<file path="src/rtl/draw_pkg.sv">
// Shared command codes, colours, geometry defaults and FSM/region types
// for the puzzle draw engine.
package draw_pkg;

  localparam logic [2:0] CMD_NONE   = 3'd0;
  localparam logic [2:0] CMD_CLEAR  = 3'd1;
  localparam logic [2:0] CMD_GRID   = 3'd2;
  localparam logic [2:0] CMD_EZ     = 3'd3;
  localparam logic [2:0] CMD_NORMAL = 3'd4;
  localparam logic [2:0] CMD_HARD   = 3'd5;
  localparam logic [2:0] CMD_NUM    = 3'd6;
  localparam logic [2:0] CMD_RSVD   = 3'd7;

  localparam logic [2:0] BLACK  = 3'b000;
  localparam logic [2:0] WHITE  = 3'b111;
  localparam logic [2:0] GREEN  = 3'b010;
  localparam logic [2:0] YELLOW = 3'b110;
  localparam logic [2:0] RED    = 3'b100;

  localparam int DEF_SCREEN_W = 160;
  localparam int DEF_SCREEN_H = 120;
  localparam int DEF_GRID_X0  = 40;
  localparam int DEF_GRID_Y0  = 20;
  localparam int DEF_CELL     = 20;
  localparam int DEF_BANNER_Y0 = 104;
  localparam int BANNER_H     = 8;

  typedef enum logic [1:0] {S_IDLE, S_SCAN, S_DONE} state_t;

  typedef struct packed {
    logic [7:0] x0;
    logic [6:0] y0;
    logic [7:0] w;
    logic [6:0] h;
  } region_t;

  // Blank tile is black; tiles whose low bits are zero (8) would vanish, so show them white.
  function automatic logic [2:0] tile_colour(input logic [3:0] v);
    if (v == 4'd0)             return BLACK;
    else if (v[2:0] == 3'd0)   return WHITE;
    else                       return v[2:0];
  endfunction

endpackage

</file>
<file path="src/rtl/draw_engine_rect_scanner.sv">
// Raster walker over a rectangle: x/y position plus per-axis cell counters
// and clamped 4x4 row/col indices, stepping one pixel per enabled clock.
module rect_scanner
  import draw_pkg::*;
#(
  parameter int CELL = DEF_CELL
) (
  input  logic       clk,
  input  logic       resetn,
  input  logic       i_start,
  input  logic       i_step,
  input  logic [7:0] i_x0,
  input  logic [6:0] i_y0,
  input  logic [7:0] i_w,
  input  logic [6:0] i_h,
  output logic [7:0] o_x,
  output logic [6:0] o_y,
  output logic [1:0] o_col,
  output logic [1:0] o_row,
  output logic       o_on_line,
  output logic       o_last
);

  localparam int CW = (CELL > 1) ? $clog2(CELL) : 1;
  localparam logic [CW-1:0] CMAX = CW'(CELL - 1);

  logic [7:0]    r_x, r_x0, r_xend;
  logic [6:0]    r_y, r_yend;
  logic [CW-1:0] r_cx, r_cy;
  logic [1:0]    r_col, r_row;

  always_ff @(posedge clk) begin
    if (!resetn) begin
      r_x    <= '0;
      r_y    <= '0;
      r_x0   <= '0;
      r_xend <= '0;
      r_yend <= '0;
      r_cx   <= '0;
      r_cy   <= '0;
      r_col  <= '0;
      r_row  <= '0;
    end else if (i_start) begin
      r_x    <= i_x0;
      r_y    <= i_y0;
      r_x0   <= i_x0;
      r_xend <= i_x0 + i_w - 8'd1;
      r_yend <= i_y0 + i_h - 7'd1;
      r_cx   <= '0;
      r_cy   <= '0;
      r_col  <= '0;
      r_row  <= '0;
    end else if (i_step) begin
      if (r_x == r_xend) begin
        r_x   <= r_x0;
        r_cx  <= '0;
        r_col <= '0;
        if (r_y != r_yend) begin
          r_y <= r_y + 7'd1;
          if (r_cy == CMAX) begin
            r_cy <= '0;
            // closing line sits one past the last cell; keep its index in range
            if (r_row != 2'd3) r_row <= r_row + 2'd1;
          end else begin
            r_cy <= r_cy + 1'b1;
          end
        end
      end else begin
        r_x <= r_x + 8'd1;
        if (r_cx == CMAX) begin
          r_cx <= '0;
          if (r_col != 2'd3) r_col <= r_col + 2'd1;
        end else begin
          r_cx <= r_cx + 1'b1;
        end
      end
    end
  end

  assign o_x       = r_x;
  assign o_y       = r_y;
  assign o_col     = r_col;
  assign o_row     = r_row;
  assign o_on_line = (r_cx == '0) || (r_cy == '0);
  assign o_last    = (r_x == r_xend) && (r_y == r_yend);

endmodule

</file>
<file path="src/rtl/draw_engine.sv">
// Command-driven rasteriser for the sliding-puzzle screen: one pixel per clock
// into the VGA write port, one-cycle done when the region is finished.
module draw_engine
  import draw_pkg::*;
#(
  parameter int SCREEN_W  = DEF_SCREEN_W,
  parameter int SCREEN_H  = DEF_SCREEN_H,
  parameter int GRID_X0   = DEF_GRID_X0,
  parameter int GRID_Y0   = DEF_GRID_Y0,
  parameter int CELL      = DEF_CELL,
  parameter int BANNER_Y0 = DEF_BANNER_Y0
) (
  input  logic        clk,
  input  logic        resetn,
  input  logic        cmd_valid,
  input  logic [2:0]  cmd,
  input  logic [63:0] board,
  output logic [7:0]  x,
  output logic [6:0]  y,
  output logic [2:0]  colour,
  output logic        plot,
  output logic        busy,
  output logic        done
);

  localparam logic [7:0] GRID_SPAN = 8'(4 * CELL + 1);

  state_t      r_state;
  logic [2:0]  r_cmd;
  logic [63:0] r_board;

  logic        w_accept;
  region_t     w_region;
  logic [7:0]  w_sx;
  logic [6:0]  w_sy;
  logic [1:0]  w_col, w_row;
  logic        w_on_line, w_last;
  logic [3:0]  w_tile;

  assign w_accept = (r_state == S_IDLE) && cmd_valid &&
                    (cmd != CMD_NONE) && (cmd != CMD_RSVD);

  always_comb begin
    w_region = '{x0: 8'd0, y0: 7'd0, w: 8'(SCREEN_W), h: 7'(SCREEN_H)};
    case (cmd)
      CMD_GRID, CMD_NUM:
        w_region = '{x0: 8'(GRID_X0), y0: 7'(GRID_Y0), w: GRID_SPAN, h: 7'(GRID_SPAN)};
      CMD_EZ, CMD_NORMAL, CMD_HARD:
        w_region = '{x0: 8'(GRID_X0), y0: 7'(BANNER_Y0), w: GRID_SPAN, h: 7'(BANNER_H)};
      default: ;
    endcase
  end

  rect_scanner #(.CELL(CELL)) u_scan (
    .clk       (clk),
    .resetn    (resetn),
    .i_start   (w_accept),
    .i_step    (r_state == S_SCAN),
    .i_x0      (w_region.x0),
    .i_y0      (w_region.y0),
    .i_w       (w_region.w),
    .i_h       (w_region.h),
    .o_x       (w_sx),
    .o_y       (w_sy),
    .o_col     (w_col),
    .o_row     (w_row),
    .o_on_line (w_on_line),
    .o_last    (w_last)
  );

  always_ff @(posedge clk) begin
    if (!resetn) begin
      r_state <= S_IDLE;
      r_cmd   <= CMD_NONE;
      r_board <= '0;
    end else begin
      case (r_state)
        S_IDLE: if (w_accept) begin
          r_state <= S_SCAN;
          r_cmd   <= cmd;
          r_board <= board;
        end
        S_SCAN:  if (w_last) r_state <= S_DONE;
        S_DONE:  r_state <= S_IDLE;
        default: r_state <= S_IDLE;
      endcase
    end
  end

  assign w_tile = r_board[{w_row, w_col, 2'b00} +: 4];

  always_comb begin
    colour = BLACK;
    plot   = 1'b0;
    if (r_state == S_SCAN) begin
      case (r_cmd)
        CMD_CLEAR:  begin colour = BLACK;  plot = 1'b1; end
        CMD_GRID:   begin colour = WHITE;  plot = w_on_line; end
        CMD_EZ:     begin colour = GREEN;  plot = 1'b1; end
        CMD_NORMAL: begin colour = YELLOW; plot = 1'b1; end
        CMD_HARD:   begin colour = RED;    plot = 1'b1; end
        CMD_NUM:    if (!w_on_line) begin
          colour = tile_colour(w_tile);
          plot   = 1'b1;
        end
        default: ;
      endcase
    end
  end

  assign x    = w_sx;
  assign y    = w_sy;
  assign busy = (r_state != S_IDLE);
  assign done = (r_state == S_DONE);

endmodule

</file>
<file path="config.mk">
export PLATFORM = ihp-sg13g2
export DESIGN_NAME = draw_engine
export DESIGN_NICKNAME = d
export VERILOG_FILES = /design/src/rtl/draw_pkg.sv /design/src/rtl/draw_engine_rect_scanner.sv /design/src/rtl/draw_engine.sv
export SDC_FILE = /design/constraint.sdc
export NUM_CORES = 1
export LEC_CHECK = 0
export ABC_AREA = 1
export BUFFER_PORTS_ARGS = -buffer_cell sg13g2_buf_4
export CORE_MARGIN = 35
export CORE_UTILIZATION = 30
export DETAILED_ROUTE_END_ITERATION = 8
export PLACE_DENSITY = 0.45
export SLEW_MARGIN = 20
export SYNTH_ARGS = -nofsm -noshare
export SYNTH_HDL_FRONTEND = slang
export SYNTH_SLANG_ARGS = --single-unit
</file>
<file path="constraint.sdc">
create_clock -name clk -period 1.6 [get_ports clk]
set_input_delay 0.08 -clock clk [delete_from_list [all_inputs] [get_ports clk]]
set_output_delay 0.08 -clock clk [all_outputs]
set_load 0.05 [all_outputs]
</file>
After elaboration in Yosys (flattened, before gate mapping)
Cells that the tools add are included.

Bitwise operators: 1. Add/subtract/negate cells: 10. Shifts and indexed selects: 1. Reduce and logical (&&, ||, !) cells: 27. Multiplexer cells: 25. Equal/unequal tests: 23.

Operators with widths (number): $shiftx 64x7->4 (1); $pmux 28 s2 (1); $mux 7 (4); $mux 8 (3); $eq 3x3->1 const B (6); $mux 5 (3); $pmux 3 s5 (1); $eq 3x2->1 const B (4); $mux 3 (4); $reduce_bool 2->1 (6); $add 5x1->5 const B (2); $eq 5x5->1 const B (2); $logic_not 5->1 (2); $mux 2 (5); $reduce_and 3->1 (3); $add 6x8->8 (1); $add 8x1->8 const B (1); $eq 8x8->1 (1); $sub 8x1->8 const B (1); $add 7x1->7 const B (1); $add 7x7->7 (1); $eq 7x7->1 (1); $ne 7x7->1 (1); $sub 7x1->7 const B (1); other kinds (22) (31).

Logic and storage cells: 99. Input port bits: 70. Output and inout port bits: 21. Register bits: 121.

Depth between registers and ports, before layout
Gate-level depths: netlist (run 1).

Word-level depth: 7. Mapped depth: 14. Gate-level depth less buffers: 12.

Modules after synthesis
From an unflattened synthesis (run 1), not the netlist that was laid out.

Cells, all modules: 897. Area, all modules: 12673.0 um2.

By module, submodules not included: draw_engine (seq. area each 3380.2 um2, cells each 488, area each 6911.0 um2, times used 1); rect_scanner (seq. area each 2547.4 um2, cells each 409, area each 5762.0 um2, times used 1).

Worst setup path before layout (run 1)
Ideal clock, no wire load.

Path type: flip-flop to flip-flop. Start: reg r_state[0]. End: reg u_scan.r_x[5], in the netlist u_scan.o_x[5]. Buffers on the path: 1. Data arrival time: 1.121 ns. Stages on the path, launching flop included: 11. Slack: 0.353 ns. Setup time: 0.126 ns. Cell sequence: dfrbpq_1 inv_1 nand2_1 nor2b_2 nand2_1 buf_8 inv_4 nor2_1 nor3_1 o21ai_1 a21oi_1.

Word-level cells in the longest chain between the ends: 5. Elaborated cells on any way between the ends: 7. Classes of those cells: eq/ne: 1; mux: 1; reduce/logical: 5.

RTL lines: start: declaration (line draw_engine.sv:28) `state_t r_state;`; start signal: assignment (line draw_engine.sv:73) `r_state <= S_IDLE;`; start signal: assignment (line draw_engine.sv:79) `r_state <= S_SCAN;`; start signal: assignment (line draw_engine.sv:83) `S_SCAN: if (w_last) r_state <= S_DONE;`; $logic_not 2->1 (line draw_engine.sv:40) `assign w_accept = (r_state == S_IDLE) && cmd_valid &&`; $logic_and 1x1->1 (2 in a row) (line draw_engine.sv:40); $logic_and 1x1->1 (line draw_engine.sv:41) `(cmd != CMD_NONE) && (cmd != CMD_RSVD);`; $mux 8 / $reduce_bool 2->1 (equally long branches); end signal: assignment (line draw_engine_rect_scanner.sv:44) `r_x <= i_x0;`; end signal: assignment (line draw_engine_rect_scanner.sv:55) `r_x <= r_x0;`; end signal: assignment (line draw_engine_rect_scanner.sv:69) `r_x <= r_x + 8'd1;`; end: declaration (line draw_engine_rect_scanner.sv:27) `logic [7:0] r_x, r_x0, r_xend;`.

Parallel ways exist; a longest one is shown, timed or not. A chain may end at the register's enable or synchronous reset.

Final worst setup path (run 1)
Start: reg u_scan.r_col[1], in the netlist u_scan.o_col[1]. End: out colour[1].

Word-level cells in the longest chain between the ends: 7. Elaborated cells on any way between the ends: 8. Classes of those cells: shift: 1; mux: 5; reduce/logical: 2.

RTL lines: start: declaration (line draw_engine_rect_scanner.sv:30) `logic [1:0] r_col, r_row;`; start signal: assignment (line draw_engine_rect_scanner.sv:72) `if (r_col != 2'd3) r_col <= r_col + 2'd1;`; $shiftx 64x7->4 (*) (line draw_engine.sv:90) `assign w_tile = r_board[{w_row, w_col, 2'b00} +: 4];`; $logic_not 3->1 (line draw_pkg.sv:40) `else if (v[2:0] == 3'd0) return WHITE;`; $mux 3 (line draw_pkg.sv:40); $mux 3 (*) (line draw_pkg.sv:39) `if (v == 4'd0) return BLACK;`; $mux 3 (*) (line draw_engine.sv:102) `CMD_NUM: if (!w_on_line) begin`; $pmux 3 s5 (*) (line draw_engine.sv:96) `case (r_cmd)`; $mux 3 (*) (line draw_engine.sv:95) `if (r_state == S_SCAN) begin`; end: declaration (line draw_engine.sv:20) `output logic [2:0] colour,`.

Every way passes the cells marked *; elsewhere a longest branch is shown, timed or not.

==> results.yml, run 1 <==
timing:
  setup_ws_ns: -0.0253
  period_share_pct: 102
  final_max_slew_viol_count: 0
  rsz0062_at_grt: "true"
  max_freq_ghz: 0.615
  finalSetupTns_ns: -0.0744
  hold-worst-slack_ns: 0.00852
  finClkSkew_ns: 0.00424
  maxSlewHeadroom_pct: 87.8
  drv_fanout: 1
  max_slew.worst_pin.slew_ns: 0.305
  hold_violations: 0
  fin_crit_ns: 1.63
  setup_viol: 3
placed_design:
  gp_congestion: 0.511
  dp_hpwl_um: 20200
  portBuffers: 90
  preCtsSetupSlack_ns: 0.0312
global_routing:
  grt_pass1_wl_um: 38300
  grt_antenna_before_repair: 0
  grtUsageTotal_pct: 5.15
  grt.overflow.total: 0
  grt_max_degree: 17
  grt_pass1_vias: 5725
detailed_routing:
  first_iter_violations: 250
  route.vias.total: 5298
  drt-vias-per-instance: 5.21
  drt_pre_antenna_iters: 4
  wl_um: 24900
  drc: 0
  ant_nets: 0
  avgRoutedWirePerCell_um: 24.5
critical_path:
  crit_path_max_incr_delay_ns: 0.23
  regToRegStartpoint: "u_scan.o_x[2]"
  critical_path_required_ns: 1.52
  path_class: "reg -> out"
  startpoint_type: "flop"
  r2r_cells: 10
  critical_path.slowest_cell: "dfrbpq_2"
  cp-end-kind: "output port"
  crit_chain: "buf_8 > buf_4 > nand3_1 > nand2_1 > nor2_1 > nor2_1 > nor2_2 > nand2_2 > nor2_2 > nand3_1 > nand3_1 > a21oi_2 > buf_8"
  r2r_setup_slack_ns: 0.19
  worst-path-max-fanout: 8
  timing.rr.end: "u_scan.r_cy[3]"
  cpMostUsedCell: "nand3_1"
  worst_ep_arrival_time_ns: 1.55
hold_path:
  holdPathEnd: "r_board[60]"
  hold_path.class: "in -> reg"
  hold_path_startpoint: "board[60]"
  holdPathStages: 3
cts:
  htreeDepth: 4
  cts_buffers: 17
  clk_latency_ns: 0.30
  clk_pin_slew_ns: 0.03
  cts_root_buf: "buf_8"
  clock_path_buffers: 2
  tritoncts: "done"
  clkSinkCount: 103
logic_synthesis:
  synth_seq_cells: 103
  synth_cell_type_count: 33
  synth_top_area_share_pct: 49.2
  syn_area_per_cell_sq_um: 14.4
  synthTopCellsByArea: "dfrbpq_1 (49%), a21oi_1 (8.7%), o21ai_1 (8.3%), nor2_1 (6.2%), inv_1 (5.2%)"
  yosys_warnings: 1
  yosys.area.top_type: "dfrbpq_1"
  netlist_area_sq_um: 10300
  seq_area_frac_synth_pct: 49.2
  synth_cells: 712
  synth_ff_type: "dfrbpq_1"
floorplan:
  dieArea_sq_um: 65000
  start_util_pct: 30.6
  rows: 48
  ios: 91
  coreArea_sq_um: 33500
  chipWidth_um: 255
  tap_cells: 0
  die_h_um: 255
cells_and_area:
  antennaDiodeCount: 0
  layout_commonest_cell: "inv_1"
  drive_gt1_share_pct: 19.5
  mostFrequentLayoutCells: "inv_1 (108), tiehi (103), dfrbpq_1 (101)"
  areaGrowthSynthToFinish_pct: 40.5
  final_util_pct: 43.0
  fin_nets: 1080
power_and_ir_drop:
  power_leakage_nw: 1290
  power_mw: 7.57
  p_per_area_nw_per_um2: 525
  vdd.ir_drop.worst_mv: 6.65
status:
  violations: "fanout limit, setup timing"
  status: "finished, violations left"
run:
  cap_viol_max_count: 0
==> critical path: cells and delay by family (launching register included) <==
family	cells	cell delay, ns
simple gates	9	0.66
buf+inv	3	0.29
flops	1	0.23
compound gates	1	0.07
==> per-layer routing <==
| metal | wire length, um | global-route usage, % | up-vias |
|---|---|---|---|
| Metal2 | 13200 | 12.5 | 2326 |
| Metal3 | 11300 | 8.47 | 72 |
| Metal1 | - | - | 2898 |
| Metal4 | 354 | 0 | 2 |
| Metal5 | 16 | 0 | - |
==> through the flow <==
| stage | instance area, sq um | instances |
|---|---|---|
| 3_5_place_dp | 12400 | 927 |
| 4_1_cts | 14200 | 1013 |
| 5_1_grt | 14400 | 1017 |
| 6_report | 14400 | 1017 |
| 3_3_place_gp | 12400 | 927 |
| 2_1_floorplan | 11000 | 814 |
==> flip-flops by register name, summed over array words and instances (netlist names), 3 cells and up <==
name           count
u_scan.o_x         8
u_scan.r_cx        5
u_scan.r_cy        5
r_cmd              3
r_board           64
u_scan.o_y         7
u_scan.r_yend      4
==> kinds of logic (layout without fill, tap and decap cells) <==
kind of cell / Yosys count / in the layout / share of synthesized area [%]
AOI/OAI and AO/OA: 205 / 205 / 18.5
xor gates and xnor gates: 12 / 12 / 1.70
buffers and inverters: 145 / 348 / 10.4
DFF: 103 / 103 / 49.2
other: 1 / 103 / 0.0707
and+or+nand+nor: 246 / 246 / 20.2
==> where the power goes <==
part	internal, mW	switching (mW)
clock network	1.51	0.793
logic	0.506	0.737
registers	3.88	0.144
total	5.90	1.67
==> area by class of cell <==
| type | instances | area, sq um |
|---|---|---|
| Fill cell | 2079 | 19100 |
| Inverter | 108 | 648 |
| Timing Repair Buffer | 214 | 2900 |
| Tie cell | 103 | 748 |
| Clock inverter | 9 | 49.0 |
| Sequential cell | 103 | 5050 |
| Multi-Input combinational cell | 463 | 4280 |
| Clock buffer | 17 | 749 |
==> cell usage after synthesis, types with 4 or more instances <==
master    number
nand2_2       15
nor3_1        33
nor2_2        10
nor2b_1        7
inv_4          4
buf_1         18
buf_8          5
nand2b_1       5
buf_2          8
a21oi_1       98
nor4_1         5
nor2b_2        4
and2_1         5
a22oi_1        7
nor2_1        88
o21ai_1       94
xnor2_1        9
nand3_1       20
buf_4          5
nand2_1       49
dfrbpq_1     103
inv_1         99
inv_2          4
==> repair_timing <==
item	4_1_cts	5_1_grt
resized for setup	33	28
setup buffers	6	2
pin swaps	14	13
gates cloned	0	0
hold endpoints to repair	54	2
setup endpoints to repair	3	4
hold buffers	54	2
==> how the worst max path moves through the flow <==
stage | start | slack [ns] | endpoint
CTS | u_scan.o_col[0] | -0.08 | colour[2]
global route | u_scan.o_col[1] | -0.19 | colour[2]
floorplan | r_state[0] | 0.35 | u_scan.o_x[5]
global placement | u_scan.o_col[1] | 0.07 | colour[2]
finish | u_scan.o_col[1] | -0.03 | colour[1]
detailed placement | u_scan.o_col[1] | 0.03 | colour[2]
Note: power is estimated with default switching activity, not from simulation.
==> run 2: changes to the inputs <==
CORE_ASPECT_RATIO = 0.7   (was unset)
==> results.yml, run 2 (synthesis gave the netlist of run 1 again) <==
critical_path:
  worst-path-max-fanout: 8
  cp-end-kind: "output port"
  path_class: "reg -> out"
  critical_path_required_ns: 1.52
  worst_ep_arrival_time_ns: 1.61
  startpoint_type: "flop"
cts:
  clock_path_buffers: 2
  clk_latency_ns: 0.30
  cts_buffers: 17
  clkSinkCount: 103
  htreeDepth: 4
  tritoncts: "done"
  clk_pin_slew_ns: 0.03
  cts_root_buf: "buf_8"
floorplan:
  dieArea_sq_um: 65400
  tap_cells: 0
  rows: 40
  die_h_um: 225
  chipWidth_um: 291
  start_util_pct: 30.7
  ios: 91
  coreArea_sq_um: 33400
global_routing:
  grt_antenna_before_repair: 0
  grt_max_degree: 17
  grtUsagemetal4_pct: 0.0128
  grt_use_metal3_pct: 9.25
  grtUsageTotal_pct: 5.21
  grt_pass1_vias: 5822
  use_metal2_pct: 11.8
  busiest_layer: "Metal2"
  grt_pass1_wl_um: 39100
  grt.overflow.total: 0
cells_and_area:
  drive_gt1_share_pct: 23.2
  antennaDiodeCount: 0
  fin_cells: 1045
  largest_register: "r_board"
  fillers: 2021
  multi_input_area_sq_um: 4420
  largest_reg_flops: 64
  fin_area_sq_um: 15000
  fin_nets: 1108
  regArea_sq_um: 5050
  mostFrequentLayoutCells: "inv_1 (108), tiehi (103), dfrbpq_1 (101)"
  areaGrowthSynthToFinish_pct: 46.1
  layout_commonest_cell: "inv_1"
timing:
  setup_viol: 3
  hold_violations: 0
  drv_fanout: 1
  rsz0062_at_grt: "true"
  final_max_slew_viol_count: 0
  period_share_pct: 105
  max_freq_ghz: 0.593
  setup_ws_ns: -0.0866
  max_slew.worst_pin.slew_ns: 0.362
  fin_crit_ns: 1.69
  finClkSkew_ns: 0.00376
  maxSlewHeadroom_pct: 85.6
placed_design:
  preCtsSetupSlack_ns: 0.0728
  dp_hpwl_um: 20300
  dp.cells: 931
  portBuffers: 90
  gp_congestion: 0.510
  place_area_sq_um: 12400
detailed_routing:
  drt-vias-per-instance: 5.04
  wl_metal2_um: 13100
  avgRoutedWirePerCell_um: 24.6
  metal4_length_um: 284
  route.vias.total: 5271
  metal3_length_um: 12300
  wl_um: 25700
  first_iter_violations: 204
  drc: 0
  ant_nets: 0
  drt_pre_antenna_iters: 4
status:
  status: "finished, violations left"
  violations: "fanout limit, setup timing"
power_and_ir_drop:
  p_per_area_nw_per_um2: 509
  vdd.ir_drop.worst_mv: 5.97
  power_leakage_nw: 1260
run:
  cap_viol_max_count: 0
hold_path:
  hold_path.class: "in -> reg"
## run 2: changes by cell type in the layout (fill, tap and decap cells not counted), sizes merged
cell and delta:
buf +24, dlygate4sd3 +4
## run 2: cell type report
| cell class | count | area share, % |
|---|---|---|
| Tie cell | 103 | 4.98 |
| Clock buffer | 17 | 5.00 |
| Sequential cell | 103 | 33.7 |
| Clock inverter | 9 | 0.327 |
| Inverter | 108 | 4.27 |
| Multi-Input combinational cell | 463 | 29.4 |
| Timing Repair Buffer | 242 | 22.3 |
## run 2: layer usage
layer | share of wire, % | up-vias
Metal1 | - | 2949
Metal2 | 51 | 2282
Metal3 | 48 | 40
Metal4 | 1.1 | 0
Metal5 | 0 | -
## run 2: repair_timing
action	in CTS	in global routing
setup buffers	25	8
hold buffers	60	0
hold endpoints to repair	59	0
pin swaps	27	34
setup endpoints to repair	3	8
gates resized for setup	60	43
## run 2: final timing paths
| path | start | cells past startpoint | to | slack [ns] |
|---|---|---|---|---|
| setup / recovery | u_scan.o_col[0] | 14 | colour[0] | -0.09 |
| hold reg to reg | r_board[32] | 2 | r_board[32] | 0.29 |
| setup reg to reg | u_scan.o_col[0] | 15 | u_scan.o_col[1] | 0.17 |
| hold / removal | board[9] | 3 | r_board[9] | 0.02 |
## run 2: power by group
part	internal, mW	switching (mW)
combinational	0.533	0.753
clock	1.52	0.808
sequential	3.88	0.156
## run 2: per-stage QoR
stage | TNS [ns] | hold WS [ns] | util (%) | power, mW
2_1_floorplan | 0 | 0.183 | - | 4.76
3_3_place_gp | 0 | 0.283 | 37.3 | 5.22
3_5_place_dp | 0 | 0.287 | 37.3 | 5.23
4_1_cts | -0.244 | 0.00340 | 44.1 | 7.71
5_1_grt | -0.635 | 0.0146 | 44.9 | 7.99
6_report | -0.231 | 0.0177 | 44.9 | 7.64
## run 2: worst max-delay path, cell delays in order, from the launching register on
cell	delay [ns]
dfrbpq_2	0.22
buf_8	0.10
buf_16	0.07
buf_16	0.07
nor2_2	0.03
nor3_1	0.13
nor2_2	0.07
nor2_1	0.08
nor2_2	0.05
nand2_2	0.05
inv_2	0.03
nand3_1	0.07
nand3_1	0.11
a21oi_2	0.12
buf_8	0.11
==> run 3: changes to the inputs <==
CELL_PAD_IN_SITES_DETAIL_PLACEMENT = 2   (was unset)
CELL_PAD_IN_SITES_GLOBAL_PLACEMENT = 2   (was unset)
PLACE_DENSITY = 0.66   (was 0.45)
SKIP_CTS_REPAIR_TIMING = 1   (was unset)
==> results.yml, run 3 (synthesis gave the netlist of run 1 again) <==
floorplan:
  rows: 40
  start_util_pct: 30.7
  die_h_um: 225
  dieArea_sq_um: 65400
  chipWidth_um: 291
  ios: 91
  tap_cells: 0
  coreArea_sq_um: 33400
power_and_ir_drop:
  power_mw: 7.72
  p_int_mw: 5.91
  power_leakage_nw: 1250
  seqPwrFrac_pct: 52.3
  p_clk_share_pct: 30.4
  vdd.ir_drop.worst_mv: 11.7
  p_switching_mw: 1.80
  swShare_pct: 23.3
  p_per_area_nw_per_um2: 532
  comb_power_share_pct: 17.3
critical_path:
  worst-path-max-fanout: 4
  regToRegStartpoint: "r_state[0]"
  cp-end-kind: "output port"
  startpoint_type: "flop"
  path_class: "reg -> out"
  critical_path.slowest_cell: "dfrbpq_2"
  crit_path_max_incr_delay_ns: 0.25
  critical_path_required_ns: 1.52
  cpMostUsedCell: "nor2_2"
  crit_family: "simple AND/OR/NAND/NOR gates"
  cp_num_buf_inv: 5
  worstSetupStartpoint: "u_scan.o_col[1]"
  crit_chain: "inv_8 > nor2_2 > buf_1 > nand2_1 > nand2_1 > nor2_2 > nor2_2 > nor2_2 > nand2_2 > buf_1 > inv_1 > o21ai_1 > nand3_1 > a21oi_2 > buf_8"
  worst_ep_arrival_time_ns: 1.63
global_routing:
  grt_antenna_before_repair: 0
  grtUsagemetal4_pct: 0
  grtUsageTotal_pct: 5.78
  use_metal2_pct: 13.7
  grt_max_degree: 17
  grt.overflow.total: 0
  grt_use_metal3_pct: 9.76
  busiest_layer: "Metal2"
  grt_pass1_wl_um: 43200
  grt_pass1_vias: 5920
cts:
  tritoncts: "done"
  clkSinkCount: 103
  cts_buffers: 17
  htreeDepth: 4
  cts_root_buf: "buf_8"
  clk_latency_ns: 0.30
  clock_path_buffers: 2
  clk_pin_slew_ns: 0.03
timing:
  maxSlewHeadroom_pct: 88.1
  final_max_slew_viol_count: 0
  finClkSkew_ns: 0.00248
  setup_viol: 3
  hold-worst-slack_ns: -0.0104
  rsz0062_at_grt: "true"
  fin_crit_ns: 1.71
  max_freq_ghz: 0.586
  max_slew.worst_pin.slew_ns: 0.297
  hold_violations: 2
  drv_fanout: 1
  setup_ws_ns: -0.106
  period_share_pct: 107
cells_and_area:
  areaGrowthSynthToFinish_pct: 41.1
  drive_gt1_share_pct: 20.2
  antennaDiodeCount: 0
  largest_reg_flops: 64
  fin_area_sq_um: 14500
  layout_commonest_cell: "inv_1"
  fin_nets: 1094
  fillers: 2262
  mostFrequentLayoutCells: "inv_1 (107), tiehi (103), dfrbpq_1 (101)"
  largest_register: "r_board"
run:
  cap_viol_max_count: 0
hold_path:
  hold_path_startpoint: "board[43]"
  hold_path.class: "in -> reg"
placed_design:
  dp_hpwl_um: 23600
  place_area_sq_um: 12500
  gp_congestion: 0.496
  portBuffers: 90
detailed_routing:
  drt_pre_antenna_iters: 4
  wl_um: 29500
  drt-vias-per-instance: 5.19
  avgRoutedWirePerCell_um: 28.6
  route.vias.total: 5347
  ant_nets: 0
  first_iter_violations: 228
  drc: 0
status:
  status: "finished, violations left"
  violations: "hold timing, fanout limit, setup timing"
run 3: final timing paths:
| path | endpoint | slack (ns) | depth (start not counted) |
|---|---|---|---|
| max | colour[2] | -0.11 | 15 |
| min | r_board[43] | -0.01 | 3 |
| max reg2reg | r_board[52] | 0.17 | 10 |
| min reg2reg | r_board[32] | 0.29 | 2 |
run 3: per-layer routing:
layer	part of all wire [%]	routed length (um)	vias up
Metal2	55	16200	2387
Metal4	0.30	87	4
Metal1	-	-	2936
Metal3	45	13200	20
Metal5	0.017	5	-
run 3: through the flow:
step / std cells / hold slack (ns) / TNS, ns / worst slack, ns / util [%]
CTS: 969 / -0.0485 / -1.15 / -0.385 / 39.7
global route: 1031 / -0.00147 / -0.667 / -0.241 / 43.4
finish: 1031 / -0.0104 / -0.267 / -0.106 / 43.4
floorplan: 814 / 0.183 / 0 / 0.353 / -
global placement: 941 / 0.280 / -0.0252 / -0.0109 / 37.3
detailed placement: 943 / 0.287 / -0.0909 / -0.0313 / 37.3
run 3: final cells by class:
type                            instances  area (sq um)  share of cell area [%]
Sequential cell                       103          5050                    34.8
Multi-Input combinational cell        463          4310                    29.7
Tie cell                              103           748                    5.16
Clock buffer                           17           749                    5.17
Inverter                              108           635                    4.38
Timing Repair Buffer                  228          2950                    20.4
Clock inverter                          9          49.0                   0.338
run 3: worst min-delay path, delay by kind of cell:
family | cells | cell delay (ns)
buffers and inverters | 1 | 0.06
AOI/OAI and AO/OA | 2 | 0.12
run 3: power by group through the flow:
stage	Sequential, mW	Clock (mW)	Combinational (mW)
2_1_floorplan	4.08	0	0.678
3_3_place_gp	4.06	0	1.18
3_5_place_dp	4.07	0	1.22
4_1_cts	4.04	2.40	1.23
5_1_grt	4.07	2.50	1.49
6_report	4.03	2.35	1.34
